--- config.mk ---
export PLATFORM = ihp-sg13g2
export DESIGN_NAME = aes_sbox
export DESIGN_NICKNAME = d
export VERILOG_FILES = /design/src/rtl/aes_sbox.sv
export SDC_FILE = /design/constraint.sdc
export NUM_CORES = 1
export LEC_CHECK = 0
export BUFFER_PORTS_ARGS = -buffer_cell sg13g2_buf_2
export CAP_MARGIN = 0
export CORE_MARGIN = 24
export CORE_UTILIZATION = 50
export CTS_CLUSTER_SIZE = 4
export DETAILED_ROUTE_END_ITERATION = 8
export PLACE_DENSITY = 0.66
export SYNTH_ARGS = -nofsm -noshare
export SYNTH_HDL_FRONTEND = slang
export SYNTH_SLANG_ARGS = --single-unit
--- constraint.sdc ---
create_clock -name clk -period 1.4 [get_ports clk]
set_input_delay 0.28 -clock clk [delete_from_list [all_inputs] [get_ports clk]]
set_output_delay 0.28 -clock clk [all_outputs]
set_load 0.005 [all_outputs]
--- src/rtl/aes_sbox.sv ---
// Registered AES forward S-box: one byte substituted per cycle, 1-cycle latency.
// Define INV_SBOX_EN to add an 'inv' input that selects the inverse S-box.
module aes_sbox (
    input  logic       clk,
    input  logic       rst_n,
    input  logic       in_valid,
    input  logic [7:0] addr,
`ifdef INV_SBOX_EN
    input  logic       inv,
`endif
    output logic       out_valid,
    output logic [7:0] dout
);

    // Case ROM indexed by the high nibble; each row holds 16 bytes, column 0 in the MSBs.
    function automatic logic [7:0] sbox_fwd(input logic [7:0] a);
        logic [127:0] row;
        logic [3:0]   sel;
        sel = ~a[3:0];
        row = '0;
        case (a[7:4])
            4'h0: row = 128'h637c777bf26b6fc53001672bfed7ab76;
            4'h1: row = 128'hca82c97dfa5947f0add4a2af9ca472c0;
            4'h2: row = 128'hb7fd9326363ff7cc34a5e5f171d83115;
            4'h3: row = 128'h04c723c31896059a071280e2eb27b275;
            4'h4: row = 128'h09832c1a1b6e5aa0523bd6b329e32f84;
            4'h5: row = 128'h53d100ed20fcb15b6acbbe394a4c58cf;
            4'h6: row = 128'hd0efaafb434d338545f9027f503c9fa8;
            4'h7: row = 128'h51a3408f929d38f5bcb6da2110fff3d2;
            4'h8: row = 128'hcd0c13ec5f974417c4a77e3d645d1973;
            4'h9: row = 128'h60814fdc222a908846eeb814de5e0bdb;
            4'ha: row = 128'he0323a0a4906245cc2d3ac629195e479;
            4'hb: row = 128'he7c8376d8dd54ea96c56f4ea657aae08;
            4'hc: row = 128'hba78252e1ca6b4c6e8dd741f4bbd8b8a;
            4'hd: row = 128'h703eb5664803f60e613557b986c11d9e;
            4'he: row = 128'he1f8981169d98e949b1e87e9ce5528df;
            4'hf: row = 128'h8ca1890dbfe6426841992d0fb054bb16;
            default: row = '0;
        endcase
        return row[{sel, 3'b000} +: 8];
    endfunction

`ifdef INV_SBOX_EN
    function automatic logic [7:0] sbox_inv(input logic [7:0] a);
        logic [127:0] row;
        logic [3:0]   sel;
        sel = ~a[3:0];
        row = '0;
        case (a[7:4])
            4'h0: row = 128'h52096ad53036a538bf40a39e81f3d7fb;
            4'h1: row = 128'h7ce339829b2fff87348e4344c4dee9cb;
            4'h2: row = 128'h547b9432a6c2233dee4c950b42fac34e;
            4'h3: row = 128'h082ea16628d924b2765ba2496d8bd125;
            4'h4: row = 128'h72f8f66486689816d4a45ccc5d65b692;
            4'h5: row = 128'h6c704850fdedb9da5e154657a78d9d84;
            4'h6: row = 128'h90d8ab008cbcd30af7e45805b8b34506;
            4'h7: row = 128'hd02c1e8fca3f0f02c1afbd0301138a6b;
            4'h8: row = 128'h3a9111414f67dcea97f2cfcef0b4e673;
            4'h9: row = 128'h96ac7422e7ad3585e2f937e81c75df6e;
            4'ha: row = 128'h47f11a711d29c5896fb7620eaa18be1b;
            4'hb: row = 128'hfc563e4bc6d279209adbc0fe78cd5af4;
            4'hc: row = 128'h1fdda8338807c731b11210592780ec5f;
            4'hd: row = 128'h60517fa919b54a0d2de57a9f93c99cef;
            4'he: row = 128'ha0e03b4dae2af5b0c8ebbb3c83539961;
            4'hf: row = 128'h172b047eba77d626e169146355210c7d;
            default: row = '0;
        endcase
        return row[{sel, 3'b000} +: 8];
    endfunction
`endif

    logic [7:0] lookup;

    always_comb begin
`ifdef INV_SBOX_EN
        lookup = inv ? sbox_inv(addr) : sbox_fwd(addr);
`else
        lookup = sbox_fwd(addr);
`endif
    end

    // dout only updates on valid input, so an undefined addr while idle never reaches it.
    always_ff @(posedge clk or negedge rst_n) begin
        if (!rst_n) begin
            out_valid <= 1'b0;
            dout      <= 8'h00;
        end else begin
            out_valid <= in_valid;
            if (in_valid) begin
                dout <= lookup;
            end
        end
    end

endmodule

==> results of run 1 <==
[worst paths after layout]
path,to,slack (ns),depth (start not counted)
worst max-delay path,dout[2],-0.03,9
worst min-delay path,dout[3],0.30,1
worst max register to register,dout[0],0.49,5
worst min register to register,dout[6],0.34,2
max in group asynchronous,dout[2],0.85,2
min in group clk,dout[6],0.34,2
[state kept, by name (all words and copies together) (netlist names)]
signal,flops
dout,8
out_valid,1
[cell usage in the layout (no fill, tap or decap), drive strengths merged]
cell type / netlist / routed
buf: 79 / 317
o21ai: 107 / 107
a21oi: 78 / 78
nor2: 74 / 74
nand2: 58 / 58
a22oi: 33 / 33
a221oi: 29 / 29
nand2b: 24 / 24
nor2b: 24 / 24
nand3: 21 / 21
nor3: 21 / 21
nor4: 17 / 17
inv: 13 / 14
and2: 10 / 10
or2: 9 / 9
a21o: 9 / 9
dfrbpq: 9 / 9
or3: 6 / 6
nand4: 5 / 5
nand3b: 2 / 2
xnor2: 1 / 1
mux4: 1 / 1
and3: 1 / 1
and4: 1 / 1
[through the flow]
step           instances  total power [mW]  TNS (ns)
2_1_floorplan        632              1.05         0
3_3_place_gp         850              1.40    -0.903
3_5_place_dp         850              1.43     -1.17
4_1_cts              854              1.58         0
5_1_grt              871              1.73   -0.0393
6_report             871              1.64   -0.0293
[power breakdown]
part	total, mW	internal, mW	switching, mW
Sequential	0.403	0.388	0.0141
Combinational	1.10	0.474	0.623
Clock	0.146	0.0808	0.0646
[metal layers]
layer   wire length [um]  share of wire, %  vias to the layer above  track usage [%]
Metal2              9710                37                     2786             29.4
Metal5               457               1.8                        -                0
Metal1                 -                 -                     2758                -
Metal3             10700                41                      845             17.7
Metal4              5150                20                       71             2.15
[timing repair]
action,4_1_cts,5_1_grt
endpoints found under the hold margin,0,0
setup buffers,0,17
hold buffers,0,0
pin swaps,0,17
setup endpoints to repair,1,8
gates resized for setup,1,25
[logic make-up (layout without fill, tap and decap cells)]
kind of cell,Yosys count,count (layout),share of synthesized area (%)
AOI/OAI and AO/OA,256,256,36.4
buffers and inverters,92,331,20.5
and+or+nand+nor,273,273,36.2
muxes,1,1,0.538
DFF,9,9,6.23
xor gates and xnor gates,1,1,0.205
[final cells by class]
type | instances | area, um2 | share of cell area (%)
flip-flops and latches | 9 | 441 | 4.93
inverters | 13 | 90.7 | 1.01
repair buffers | 314 | 3120 | 34.9
multi-input cells | 531 | 5240 | 58.6
clock buffers | 3 | 43.5 | 0.487
clock inverters | 1 | 5.44 | 0.0608
==> metrics.md, run 1 <==
| Metric | Value |
|---|---|
| Outcome | `finished with violations` |
| Violated checks | `negative setup slack` |
| CP Data Required Time | `1.45 ns` |
| Via density | `7.42` |
| Fill cell count | `736` |
| Gr usage total | `11.9%` |
| Placed Area | `8630 um2` |
| Largest net degree at the start of global routing | `9` |
| Die Width | `167 um` |
| Slew margin rel. | `89.0%` |
| Largest stage delay, worst path | `0.27 ns` |
| IR drop worst, VDD | `0.00528 V` |
| Critical path endpoint category | `flip-flop` |
| Hold WC Path Type | `input pin to asynchronous set/reset pin` |
| # DRC | `0` |
| Top Ports | `20` |
| Total grt overflow | `0` |
| TritonRoute pass-1 iters | `5` |
| Initial antenna violation count | `0` |
| Synth top cells by count | `107 x o21ai_1, 77 x a21oi_1, 59 x nor2_1, 51 x nand2_1, 33 x a22oi_1` |
| Reg2Reg Launch Point | `dout[0]` |
| Yosys reg bits | `9` |
| Synth warn | `1` |
| Unique masters post-synth | `37` |
| Synth top area share | `13.7%` |
| Vias in the first global route | `5621` |
| Worst skew pair latency | `0.16 ns` |
| Die Footprint | `27900 um2` |
| Utilization after layout | `66.6%` |
| Fin crit period | `1.43 ns` |
| Final-report setup violation count | `1` |
| Startpoint types | `input pin` |
| Final ANT Viol Nets | `0` |
| Global-route wire length before repair | `39200 um` |
| Pins over their fanout limit | `0` |
| Final hold slack | `0.304 ns` |
| Crit path cell chain | `buf_4 -> buf_4 -> inv_4 -> nand2_1 -> a21oi_1 -> a21oi_1 -> nor4_1 -> nor3_2 -> or3_1` |
| Vias | `6460` |
| Worst-path clk slew | `0.04 ns` |
| Crit-path slowest cell | `nor4_1` |
| Die Span Y | `167 um` |
| Core footprint | `13400 um2` |
| Cell taking the most area after synthesis | `o21ai_1` |
| Top FF cell, synth | `dfrbpq_1` |
| F_max | `700 MHz` |
| Worst setup margin | `-0.0293 ns` |
| Start point of the critical path | `addr[4]` |
| Share of layout cells above drive strength 1 | `21.1%` |
| Fin crit share | `102%` |
| Port bufs | `19` |
| Nets@finish | `883` |
| Leakage power | `346 nW` |
| Clock Skew | `0 ns` |
| Worst-path fanout max | `8` |
| Critical path's top delay family | `simple AND/OR/NAND/NOR gates` |
| DRT iter0 DRCs | `1105` |
| Max-Cap Viols | `0` |
| Starting density of the core | `52.7%` |
| Final GP Congestion | `0.630` |
| Clk Tree Root Cell | `buf_4` |
| Diodes inserted | `0` |
| Syn_nets | `643` |
| Detailed Route WL | `26000 um` |
| Area contributors post-synth | `o21ai_1 14%, a21oi_1 9.9%, buf_8 6.3%, dfrbpq_1 6.2%, nor2_1 6.0%` |
| Crit Path Category | `input pin to flip-flop` |
| Crit path DAT | `1.48 ns` |
| Tap cell instance count | `0` |
| Layout Area Growth over Synthesis | `26.4%` |
| Register area share after synthesis | `6.23%` |
| Power Dens Cells | `184 nW/um2` |
| Worst-Margin Slew | `0.275 ns` |
| Design Area, Final | `8950 um2` |
| Syn Area/Cell | `11.2 um2` |
| H-tree Lvls | `1` |
| CTS Sinks | `9` |
| CTS buffer count | `3` |
| DP HPWL | `21100 um` |
| Drt wl/cell | `29.8 um` |
| Max Buffers Root-to-Sink | `2` |
| Setup WS pre-CTS | `-0.222 ns` |
| Max-slew violations | `0` |
| # rows | `30` |
| Bufs and invs on worst path | `3` |
| Mapped Cells | `632` |
| CTS tree | `done` |
| Cell with the most instances after synthesis | `o21ai_1` |
| Final hold violation count | `0` |
| Area of the mapped netlist | `7080 um2` |
Power figures use the tool's default switching activity.
==> inputs of run 2 (changes only) <==
--- a/config.mk
+++ b/config.mk
@@ -12,6 +12,7 @@
 export CTS_CLUSTER_SIZE = 4
 export DETAILED_ROUTE_END_ITERATION = 8
 export PLACE_DENSITY = 0.66
+export SETUP_SLACK_MARGIN = 0.3
 export SYNTH_ARGS = -nofsm -noshare
 export SYNTH_HDL_FRONTEND = slang
 export SYNTH_SLANG_ARGS = --single-unit
==> run 2 against run 1 <==
Net effect:
- the flow now finishes without violations
- via count rose by 3.6%
- first-iteration DRC count fell by 2.7%
- power rose by 8.2%
- sequential share of layout area fell by 0.40 points
- clock power rose by 9.6%
- die area did not move
- hold slack got worse by 0.031 ns
- flip-flop and latch count did not move
- setup slack improved by 0.16 ns
- non-clock buffer count rose by 29
- critical path type unchanged
==> metrics.md, run 2 (same netlist as run 1, synthesis figures left out) <==
| Metric | Value |
|---|---|
| Fin crit period | `1.27 ns` |
| Worst-path clk slew | `0.05 ns` |
| Most used cell, CP | `nor4_2` |
| CTS buffer count | `3` |
| Nets@finish | `912` |
| Non-Filler Instances | `900` |
| Starting density of the core | `52.7%` |
| # DRC | `0` |
| Final hold violation count | `0` |
| Port bufs | `19` |
| H-tree Lvls | `1` |
| Crit Path Category | `input pin to flip-flop` |
| Crit-path slowest cell | `a21oi_1` |
| Die Span Y | `167 um` |
| Drt wl/cell | `31.4 um` |
| Max-slew violations | `0` |
| Slew margin rel. | `88.4%` |
| Tap cell instance count | `0` |
| Final hold slack | `0.274 ns` |
| IR drop worst, VDD | `0.00605 V` |
| Detailed Route WL | `28300 um` |
| Worst skew pair latency | `0.17 ns` |
| CTS Sinks | `9` |
| # rows | `30` |
| Final ANT Viol Nets | `0` |
| Top Ports | `20` |
| Startpoint types | `input pin` |
| Diodes inserted | `0` |
| Critical path endpoint category | `flip-flop` |
| Leakage power | `321 nW` |
| F_max | `787 MHz` |
| Largest Register | `dout` |
| Clock Skew | `0 ns` |
| Worst-path fanout max | `7` |
| Worst-Margin Slew | `0.290 ns` |
| CTS Hold Bufs | `0` |
| Max-Cap Viols | `0` |
| Max Buffers Root-to-Sink | `2` |
| Setup WS pre-CTS | `-0.357 ns` |
| Final GP Congestion | `0.656` |
| RSZ-0062 raised after global routing | `yes` |
| Initial antenna violation count | `0` |
| Core footprint | `13400 um2` |
| Combinational share of power | `68.3%` |
| Seq pwr share | `22.7%` |
| Crit path DAT | `1.32 ns` |
| Via density | `7.44` |
| Power Dens Cells | `183 nW/um2` |
| Max FFs per register | `8` |
| Share of layout cells above drive strength 1 | `25.3%` |
| Largest net degree at the start of global routing | `9` |
| Commonest non-fill, non-tap cell in the layout | `buf_1` |
| Fin Setup TNS | `0 ns` |
| DP Cell Count | `853` |
| Layout Area Growth over Synthesis | `37.5%` |
| Largest stage delay, worst path | `0.19 ns` |
| Global-route wire length before repair | `41600 um` |
| Die Footprint | `27900 um2` |
| Pins over their fanout limit | `0` |
| Crit path cell chain | `buf_16 -> buf_4 -> nor2_2 -> buf_1 -> a22oi_1 -> or2_1 -> nand4_1 -> a21oi_1 -> nor4_2 -> nor4_2` |
| CP Data Required Time | `1.45 ns` |
| Vias | `6694` |
| Final-report setup violation count | `0` |
| Regs by FF count | `dout x8, out_valid x1` |
| Total grt overflow | `0` |
| DRT iter0 DRCs | `1075` |
| Part of the power in the clock network | `9.0%` |
| Hold WC Path Type | `input pin to asynchronous set/reset pin` |
| Fin crit share | `90.8%` |
| Cell Int Power | `1.02 mW` |
| DP HPWL | `21300 um` |
| Outcome | `finished clean` |
| Clk Tree Root Cell | `buf_4` |
| Die Width | `167 um` |
| P_sw | `761 uW` |
| Critical path's top delay family | `simple AND/OR/NAND/NOR gates` |
| Bufs and invs on worst path | `3` |
| Worst setup margin | `0.129 ns` |
| CTS tree | `done` |
| Sw Ratio | `42.8%` |
| Vias in the first global route | `6006` |
| Most frequent cells in the layout | `214 x buf_1, 107 x o21ai_1, 71 x buf_2, 66 x a21oi_1, 55 x nor2_1` |
| TritonRoute pass-1 iters | `5` |
| Tot Pwr | `1.78 mW` |
| Gr usage total | `12.7%` |
run 2: cell count changes in the layout (fill, tap and decap cells not counted), moves of 4 or more:
cell,delta
nor3_2,+4
buf_2,+4
nand2_2,+5
buf_16,+10
a21oi_2,+10
nor3_1,-4
buf_1,+14
nand2_1,-5
a21oi_1,-10
run 2: repair_timing:
item	4_1_cts	5_1_grt
pin swaps	36	26
setup buffers	28	15
setup endpoints to repair	8	8
gates resized for setup	76	24
run 2: final cells by class:
| cell class | instances | area (um2) |
|---|---|---|
| Inverter | 13 | 90.7 |
| Multi-Input combinational cell | 531 | 5400 |
| Clock buffer | 3 | 43.5 |
| Sequential cell | 9 | 441 |
| Clock inverter | 1 | 5.44 |
| Fill cell | 641 | 3710 |
| Timing Repair Buffer | 343 | 3760 |
run 2: power groups by stage:
stage | Clock (mW) | Sequential [mW] | Combinational [mW]
after floorplan | 0 | 0.404 | 0.663
after global placement | 0 | 0.408 | 0.990
after detailed placement | 0 | 0.408 | 1.02
after CTS | 0.155 | 0.405 | 1.11
after global routing | 0.171 | 0.407 | 1.28
final | 0.160 | 0.404 | 1.21
run 2: metal layers:
metal,wire length (um),track usage [%]
Metal3,11400,18.6
Metal2,10400,29.8
Metal4,5980,4.18
Metal5,509,0.112
run 2: final timing paths:
path / cells past startpoint / from / slack (ns) / end
max in group asynchronous: 2 / rst_n / 0.80 / dout[2]
max reg2reg: 5 / dout[0] / 0.47 / dout[0]
min: 1 / rst_n / 0.27 / out_valid
max: 10 / addr[4] / 0.13 / dout[1]
min reg2reg: 2 / dout[7] / 0.37 / dout[7]
min in group clk: 2 / dout[7] / 0.37 / dout[7]
run 2: metrics by stage:
stage	utilization [%]	instance area (um2)
final	72.4	9740
after global placement	64.0	8600
after CTS	69.9	9390
after global routing	72.4	9740
after detailed placement	64.1	8620
after floorplan	-	7210
==> inputs of run 3 (changes only) <==
--- a/config.mk
+++ b/config.mk
@@ -8,10 +8,9 @@
 export BUFFER_PORTS_ARGS = -buffer_cell sg13g2_buf_2
 export CAP_MARGIN = 0
 export CORE_MARGIN = 24
-export CORE_UTILIZATION = 50
+export CORE_UTILIZATION = 30
 export CTS_CLUSTER_SIZE = 4
 export DETAILED_ROUTE_END_ITERATION = 8
-export PLACE_DENSITY = 0.66
 export SETUP_SLACK_MARGIN = 0.3
 export SYNTH_ARGS = -nofsm -noshare
 export SYNTH_HDL_FRONTEND = slang
==> run 3 against run 2 <==
Net effect:
- fmax is 2.8% lower
- final cell count down 3.0%
- hold slack better by 0.057 ns
- final area decreased by 1.3%
- via count fell by 7.0%
- first-iteration DRC count fell by 27%
- power grew 2.7%
- flip-flop and latch count unchanged
- largest power group unchanged
==> metrics.md, run 3 (same netlist as run 1, synthesis figures left out) <==
| Metric | Value |
|---|---|
| Worst-path clk slew | `0.03 ns` |
| Initial antenna violation count | `0` |
| Final hold violation count | `0` |
| Vias in the first global route | `5796` |
| # rows | `39` |
| Fin crit period | `1.31 ns` |
| TritonRoute pass-1 iters | `5` |
| Most frequent cells in the layout | `181 x buf_1, 107 x o21ai_1, 68 x buf_2, 66 x a21oi_1, 55 x nor2_1` |
| Worst hold path cell count | `2` |
| Top Ports | `20` |
| Reg2Reg Depth | `5` |
| Reg2reg setup slack | `0.56 ns` |
| CTS tree | `done` |
| Largest net degree at the start of global routing | `9` |
| Design Area, Final | `9610 um2` |
| Drt wl/cell | `30.4 um` |
| IR drop worst, VDD | `0.00202 V` |
| Total grt overflow | `0` |
| Hold WC Path Type | `flip-flop to flip-flop` |
| Die Width | `202 um` |
| Largest Register | `dout` |
| Max-slew violations | `0` |
| Pins over their fanout limit | `0` |
| Max FFs per register | `8` |
| Gr usage total | `8.21%` |
| Worst-Margin Slew | `0.272 ns` |
| Via density | `7.13` |
| RSZ-0062 raised after global routing | `yes` |
| Die Footprint | `40700 um2` |
| Port bufs | `19` |
| Diodes inserted | `0` |
| DP HPWL | `20500 um` |
| Slew margin rel. | `89.1%` |
| Commonest non-fill, non-tap cell in the layout | `buf_1` |
| Final ANT Viol Nets | `0` |
| Power Dens Cells | `190 nW/um2` |
| Die Span Y | `202 um` |
| DP Cell Count | `823` |
| Nets@finish | `885` |
| Worst-path fanout max | `8` |
| Worst setup margin | `0.0921 ns` |
| Layout Area Growth over Synthesis | `35.8%` |
| Hold path start | `dout[6]` |
| Final GP Congestion | `0.583` |
| Setup WS pre-CTS | `-0.149 ns` |
| Leakage power | `879 nW` |
| R2r endpoint | `dout[0]` |
| Non-Filler Instances | `873` |
| Core footprint | `22600 um2` |
| CP Data Required Time | `1.39 ns` |
| Global-route wire length before repair | `39600 um` |
| Area of the multi-input gates | `5350 um2` |
| F_max | `765 MHz` |
| H-tree Lvls | `1` |
| Max-Cap Viols | `0` |
| Regs by FF count | `dout x8, out_valid x1` |
| Vias | `6225` |
| Clock Skew | `0 ns` |
| Placed Area | `8370 um2` |
| Critical path endpoint category | `flip-flop` |
| Share of layout cells above drive strength 1 | `25.8%` |
| Max Buffers Root-to-Sink | `2` |
| Startpoint types | `input pin` |
| Tap cell instance count | `0` |
| CTS Hold Bufs | `0` |
| Crit path DAT | `1.29 ns` |
| Utilization after layout | `42.5%` |
| Register Area | `441 um2` |
| Crit Path Category | `input pin to flip-flop` |
| CTS Sinks | `9` |
| Fin crit share | `93.4%` |
| Final-report setup violation count | `0` |
| Detailed Route WL | `26500 um` |
| Fill cell count | `1483` |
| DRT iter0 DRCs | `785` |
| # DRC | `0` |
| Outcome | `finished clean` |
| CTS buffer count | `3` |
| Starting density of the core | `31.3%` |
| Reg2Reg Launch Point | `dout[0]` |
| Worst skew pair latency | `0.12 ns` |
| Worst Hold End | `dout[6]` |
| Clk Tree Root Cell | `buf_8` |
run 3: report_power, final:
| part | total (mW) | internal [mW] | switching (mW) |
|---|---|---|---|
| clock network | 0.242 | 0.160 | 0.0809 |
| logic | 1.18 | 0.549 | 0.635 |
| registers | 0.402 | 0.389 | 0.0124 |
run 3: critical path: stages:
cell      delay (ns)
buf_16          0.07
buf_16          0.08
buf_8           0.07
nand2_2         0.09
buf_1           0.11
nor2_2          0.05
o21ai_1         0.08
nand3_1         0.11
a22oi_1         0.11
o21ai_1         0.11
a221oi_1        0.14
run 3: timing repair:
action,in CTS,in global routing
endpoints found under the setup margin,8,8
gates resized for setup,71,29
setup buffers,32,14
pin swaps,37,24
run 3: stage by stage:
step	hold slack, ns	total power, mW	setup TNS (ns)
floorplan	0.308	1.07	0
global placement	0.333	1.38	-0.671
detailed placement	0.317	1.39	-0.772
CTS	0.331	1.74	0
global route	0.347	1.91	0
finish	0.331	1.83	0
run 3: area by class of cell:
type,instances,area share (%)
Sequential cell,9,4.59
Clock inverter,1,0.0566
Timing Repair Buffer,316,38.0
Multi-Input combinational cell,531,55.7
Inverter,13,0.944
Clock buffer,3,0.736
run 3: metal layers:
layer   part of all wire [%]  global-route usage [%]  wire length, um  vias up
Metal2                    40                    18.9            10600     2783
Metal4                    15                    1.41             4010       33
Metal5                  0.64                       0              169        -
Metal3                    44                    13.2            11700      643
Metal1                     -                       -                -     2766
run 3: how the worst max path moves through the flow:
stage            start       to  slack, ns  depth (start not counted)
6_report       addr[7]  dout[6]       0.09                         11
5_1_grt        addr[7]  dout[3]       0.03                         10
4_1_cts        addr[4]  dout[7]       0.15                          9
3_5_place_dp   addr[4]  dout[7]      -0.15                          9
3_3_place_gp   addr[4]  dout[7]      -0.13                          9
2_1_floorplan  addr[6]  dout[1]       0.23                          9
